**src/rtl/prio_demux_if.sv**
```systemverilog
// prio_demux_if: serial word input and wide framed output of the
// 1-to-32 lane distributor, bundled with master (source/sink side)
// and slave (distributor side) modports.
interface prio_demux_if #(
  parameter int WIDTH = 32
);
  logic                  in_valid;
  logic                  in_ready;
  logic [WIDTH-1:0]      in_data;
  logic [4:0]            in_sel;
  logic                  in_last;
  logic                  out_valid;
  logic                  out_ready;
  logic [32*WIDTH-1:0]   out_data;
  logic [31:0]           out_mask;

  modport master (
    output in_valid, in_data, in_sel, in_last, out_ready,
    input  in_ready, out_valid, out_data, out_mask
  );

  modport slave (
    input  in_valid, in_data, in_sel, in_last, out_ready,
    output in_ready, out_valid, out_data, out_mask
  );
endinterface

```
**src/rtl/prio_demux.sv**
```systemverilog
// prio_demux: registered 1-to-32 lane distributor. Serial lane-tagged
// words are assembled into an accumulation frame (A) and handed over as
// one wide, double-buffered frame (B) with a valid/ready handshake.
// Optional feature: define PRIO_DEMUX_AUTOSEL_EN to take the lane index
// from an internal counter and auto-close the frame on lane 31.
module prio_demux #(
  parameter int WIDTH = 32
) (
  input  logic        clk,
  input  logic        rst,
  prio_demux_if.slave bus
);
  localparam int LANES = 32;
  localparam int FW    = LANES * WIDTH;

  typedef enum logic {
    FILL   = 1'b0,
    CLOSED = 1'b1
  } state_e;

  state_e           state_q, state_d;
  logic             in_ready_q, in_ready_d;
  logic             out_valid_q, out_valid_d;
  logic [FW-1:0]    a_data_q, a_data_d;
  logic [LANES-1:0] a_mask_q, a_mask_d;
  logic [FW-1:0]    b_data_q, b_data_d;
  logic [LANES-1:0] b_mask_q, b_mask_d;

  logic             accept;
  logic             closing;
  logic             drain;
  logic             transfer;
  logic [4:0]       lane;
  logic [FW-1:0]    a_wr_data;
  logic [LANES-1:0] a_wr_mask;

`ifdef PRIO_DEMUX_AUTOSEL_EN
  logic [4:0]       cnt_q, cnt_d;
`endif

  assign accept = bus.in_valid && in_ready_q;
  assign drain  = out_valid_q && bus.out_ready;

  // Pick the destination lane and decide whether this word closes the frame.
  always_comb begin
`ifdef PRIO_DEMUX_AUTOSEL_EN
    lane    = cnt_q;
    closing = accept && (bus.in_last || (cnt_q == 5'd31));
`else
    lane    = bus.in_sel;
    closing = accept && bus.in_last;
`endif
  end

  // Accumulation frame with the current word (if any) merged in.
  always_comb begin
    // NOTE: every comb output gets a default first, so no path leaves it unassigned and no latch is inferred.
    a_wr_data = a_data_q;
    a_wr_mask = a_mask_q;
    if (accept) begin
      a_wr_data[lane*WIDTH +: WIDTH] = bus.in_data;
      a_wr_mask[lane]                = 1'b1;
    end
  end

  // Frame hand-over and fill/closed sequencing.
  always_comb begin
    state_d     = state_q;
    a_data_d    = a_wr_data;
    a_mask_d    = a_wr_mask;
    b_data_d    = b_data_q;
    b_mask_d    = b_mask_q;
    out_valid_d = out_valid_q;
    transfer    = ((state_q == FILL) && closing && (!out_valid_q || drain)) ||
                  ((state_q == CLOSED) && drain);
    if (transfer) begin
      b_data_d    = a_wr_data;
      b_mask_d    = a_wr_mask;
      a_data_d    = '0;
      a_mask_d    = '0;
      out_valid_d = 1'b1;
      state_d     = FILL;
    end else begin
      if (closing) state_d = CLOSED;
      if (drain)   out_valid_d = 1'b0;
    end
    in_ready_d = (state_d == FILL);
  end

`ifdef PRIO_DEMUX_AUTOSEL_EN
  // Auto lane counter: advances per accepted word, restarts on every close.
  always_comb begin
    cnt_d = cnt_q;
    if (closing)     cnt_d = 5'd0;
    else if (accept) cnt_d = cnt_q + 5'd1;
  end
`endif

  // State registers, including both frame buffers.
  always_ff @(posedge clk or posedge rst) begin
    if (rst) begin
      // NOTE: the frame buffers are reset too, because unwritten lanes and a discarded frame must read as zero.
      state_q     <= FILL;
      in_ready_q  <= 1'b1;
      out_valid_q <= 1'b0;
      a_data_q    <= '0;
      a_mask_q    <= '0;
      b_data_q    <= '0;
      b_mask_q    <= '0;
    end else begin
      // NOTE: non-blocking assignments so every register samples the pre-edge values together.
      state_q     <= state_d;
      in_ready_q  <= in_ready_d;
      out_valid_q <= out_valid_d;
      a_data_q    <= a_data_d;
      a_mask_q    <= a_mask_d;
      b_data_q    <= b_data_d;
      b_mask_q    <= b_mask_d;
    end
  end

`ifdef PRIO_DEMUX_AUTOSEL_EN
  // Auto lane counter register.
  always_ff @(posedge clk or posedge rst) begin
    if (rst) cnt_q <= 5'd0;
    else     cnt_q <= cnt_d;
  end
`endif

  assign bus.in_ready  = in_ready_q;
  assign bus.out_valid = out_valid_q;
  assign bus.out_data  = b_data_q;
  assign bus.out_mask  = b_mask_q;
endmodule

```
**src/flat_wrapper.sv**
```systemverilog
// flat-port wrapper written by rule: the top's interface ports become plain ports
module prio_demux_flat 
#(
  parameter int WIDTH = 32
)
  (clk, rst, bus_in_valid, bus_in_data, bus_in_sel, bus_in_last, bus_out_ready, bus_in_ready, bus_out_valid, bus_out_data, bus_out_mask);
  prio_demux_if #(.WIDTH(WIDTH)) bus_i ();
  input  logic clk;
  input  logic rst;
  input wire logic [$bits(bus_i.in_valid)-1:0] bus_in_valid;
  input wire logic [$bits(bus_i.in_data)-1:0] bus_in_data;
  input wire logic [$bits(bus_i.in_sel)-1:0] bus_in_sel;
  input wire logic [$bits(bus_i.in_last)-1:0] bus_in_last;
  input wire logic [$bits(bus_i.out_ready)-1:0] bus_out_ready;
  output wire logic [$bits(bus_i.in_ready)-1:0] bus_in_ready;
  output wire logic [$bits(bus_i.out_valid)-1:0] bus_out_valid;
  output wire logic [$bits(bus_i.out_data)-1:0] bus_out_data;
  output wire logic [$bits(bus_i.out_mask)-1:0] bus_out_mask;
  assign bus_i.in_valid = bus_in_valid;
  assign bus_i.in_data = bus_in_data;
  assign bus_i.in_sel = bus_in_sel;
  assign bus_i.in_last = bus_in_last;
  assign bus_i.out_ready = bus_out_ready;
  assign bus_in_ready = bus_i.in_ready;
  assign bus_out_valid = bus_i.out_valid;
  assign bus_out_data = bus_i.out_data;
  assign bus_out_mask = bus_i.out_mask;
  prio_demux #(.WIDTH(WIDTH)) u_core (.clk(clk), .rst(rst), .bus(bus_i));
endmodule
```
**config.mk**
```make
export PLATFORM = asap7
export DESIGN_NAME = prio_demux_flat
export DESIGN_NICKNAME = d
export VERILOG_FILES = /design/src/rtl/prio_demux_if.sv /design/src/rtl/prio_demux.sv /design/src/flat_wrapper.sv
export SDC_FILE = /design/constraint.sdc
export NUM_CORES = 2
export LEC_CHECK = 0
export BUFFER_PORTS_ARGS = -buffer_cell BUFx2_ASAP7_75t_R
export CORE_ASPECT_RATIO = 0.75
export CORE_MARGIN = 1
export CORE_UTILIZATION = 45
export CORNER = WC
export DETAILED_ROUTE_END_ITERATION = 6
export PLACE_DENSITY_LB_ADDON = 0.15
export SLEW_MARGIN = 5
export SYNTH_ARGS = -nofsm -noshare
export SYNTH_HDL_FRONTEND = slang
export SYNTH_SLANG_ARGS = --single-unit
```
**constraint.sdc**
```tcl
# times in ps, capacitances in fF
create_clock -name clk -period 31530 [get_ports clk]
set_clock_uncertainty 10 [all_clocks]
set_input_delay 6306 -clock clk [delete_from_list [all_inputs] [get_ports clk]]
set_output_delay 6306 -clock clk [all_outputs]
set_load 2 [all_outputs]
```
==> metrics.md <==
| Metric | Value |
|---|---|
| First-iteration detailed-routing DRC count | 3273 |
| Inst Count DP | 12600 |
| Tot GR Track Use | 0.147 |
| Postcts setup bufs | 0 |
| Status | finished with violations |
| Skew-Pair Late Insertion Delay | 159 ps |
| CTS Hold Bufs | 0 |
| Share of layout cells above drive strength 1 | 0.313 |
| Netlist cell types | 35 |
| Final Util | 0.511 |
| DR vias | 111000 |
| CTS tree | done |
| Final worst setup slack | 24133 ps |
| Slew headroom | -0.0773 |
| Peak Freq | 135 MHz |
| Simple-Gate Fraction of Synth Area | 0.0841 |
| Most common cell in the netlist | DFFASRHQNx1 |
| Max clock buf depth | 3 |
| Post-CTS resize count | 0 |
| Largest family of logic cells by synthesized area | compound AO/OA/AOI/OAI gates |
| Placer Congestion | 0.578 |
| Synth top area share | 0.520 |
| Worst slack, placed | 24034 ps |
| Reg clk slew, reported paths | 23 ps |
| RSZ-0062 raised after global routing | false |
| Critical path fanouts, max | 71 |
| H-tree depth | 3 |
| DRT Pass-1 Iters | 6 |
| DRC | 0 |
| Top_reg_cell synth | DFFASRHQNx1 |
| Mapped Area | 1540 um2 |
| Die area | 3670 um2 |
| Wire length per cell | 3.66 um |
| Remaining antenna violation count | 0 |
| Pin count of the biggest net entering global routing | 108 |
| Seq cells post-synth | 2115 |
| Crit path DAT | 7498 ps |
| Die width | 69.6 um |
| Total gr overflow | 0 |
| Setup violators final | 0 |
| Leakage | 16300 nW |
| Tot Pwr | 298 uW |
| CTS Buf Count | 115 |
| Setup slack, reg-to-reg | 30072 ps |
| IO Pins | 1100 |
| Port bufs | 1099 |
| Register area share after synthesis | 0.520 |
| Worst-Margin Slew | 345 ps |
| Number of warnings issued by yosys | 1 |
| P&R area growth vs syn | 13.1% |
| Max_cap viols | 0 |
| Total negative setup slack | 0 ps |
| Final hold viol count | 0 |
| Post-Syn Area per Cell | 0.160 um2 |
| Mapped Cells | 9646 |
| Commonest cells post-synth | DFFASRHQNx1, INVx1, AO21x1 |
| Complex-gate fraction of the synthesized area | 0.310 |
| CP startpoint kind | input pin |
| Nets@finish | 12200 |
| Clock Root Buffer | BUFx16f |
| Post-Place Cell Area | 1680 um2 |
| CP required | 31631 ps |
| Finished Layout Cells | 12900 |
| Setup CP Type | in -> reg |
| Vias in the first global route | 93600 |
| Post-DP HPWL | 30000 um |
| First-pass GRT wire length | 65500 um |
| Final hold slack | 74.6 ps |
| Failing checks | slew limit |
| Post-synthesis adder-cell area fraction | 0 |
| Post-synthesis async set-or-reset flop share | 1.00 |
| Final period util | 0.235 |
| Die height | 52.7 um |
| XOR/XNOR share of the synthesized area | 0 |
| Drt total wl | 47000 um |
| CTS sink count | 2115 |
| Cell Rows | 187 |
| Fin. max-slew vios | 27 |
| Yosys top cell by area | DFFASRHQNx1 |
| Tmin final | 7397 ps |
| Vias per cell | 8.62 |
| Diode count | 0 |
| Cell area after layout | 1740 um2 |
| Initial Utilization | 0.452 |
| Power Density | 171 nW/um2 |
| Core box area | 3410 um2 |
| Setup crit end kind | register |
| Synth top area cells | DFFASRHQNx1, OA31x2, OA21x2 |
| Peak supply drop | 0.000105 V |
| Hold crit path type | reg -> reg |
## cell families after synthesis
family / Yosys count
and+or+nand+nor: 1422
DFF: 2115
buffers and inverters: 2310
other: 1
AOI/OAI and AO/OA: 3798
## cell type report
cell class                 instances  area [um2]
tie                             2115        92.5
tap                              563        16.4
sequential                      2115         802
inverter                        1314        57.6
clock buffer                     178        60.7
multi-input combinational       5220         608
fill                           16700        1670
clock inverter                    34        4.75
timing repair buffer            1312         103
## metal layers
metal  track usage  routed length [um]
M4          0.0448                6020
M7               0                   5
M6        0.000733                  34
M2           0.346               16000
M3           0.305               23500
M5          0.0269                1460
## sequential cells by signal, summed over array words and instances (netlist names)
name and cells:
u_core.a_data_q 1024, u_core.bus.out_data 1024, u_core.a_mask_q 32, u_core.bus.out_mask 32, u_core.bus.in_ready 1, u_core.bus.out_valid 1
u_core.state_q 1
## layout by cell type, fill, tap and decap left out, types with 162 or more instances in the layout
| cell type | Yosys | layout |
|---|---|---|
| BUFx2 | 876 | 1138 |
| NOR2x1 | 162 | 162 |
| AO32x1 | 183 | 183 |
| AND2x2 | 451 | 451 |
| OA21x2 | 1044 | 1044 |
| AOI21x1 | 666 | 666 |
| TIEHIx1 | 1 | 2115 |
| INVx1 | 1309 | 1308 |
| AND3x1 | 546 | 546 |
| DFFASRHQNx1 | 2115 | 2115 |
| AO21x1 | 1094 | 1094 |
| OA31x2 | 799 | 799 |
## critical path, cell delays in order
cell and delay, ps:
BUFx2 55, AO31x2 103, NAND2x2 113, BUFx5 101
BUFx5 143, BUFx2 151, BUFx5 143, BUFx3 148
OA31x2 94
## power by group
group          leakage (nW)  switching, mW  internal (mW)
Sequential             4470        0.00543         0.0781
Clock                  1400         0.0227         0.0343
Combinational         10400         0.0770         0.0644
Total                 16300          0.105          0.177
## worst paths after layout
path / start / endpoint / cells after the start
max: bus_in_valid / u_core.bus.out_data[661]$_DFFE_PP0P_ / 9
min: u_core.a_mask_q[4]$_DFF_PP0_ / u_core.a_mask_q[4]$_DFF_PP0_ / 1
max reg2reg: u_core.bus.in_ready$_DFF_PP1_ / u_core.bus.out_data[661]$_DFFE_PP0P_ / 9
min reg2reg: u_core.a_mask_q[4]$_DFF_PP0_ / u_core.a_mask_q[4]$_DFF_PP0_ / 1
max in group asynchronous: rst / u_core.a_data_q[459]$_DFF_PP0_ / 6
min in group asynchronous: rst / u_core.bus.out_data[297]$_DFFE_PP0P_ / 2
(Power assumes the default switching activity.)
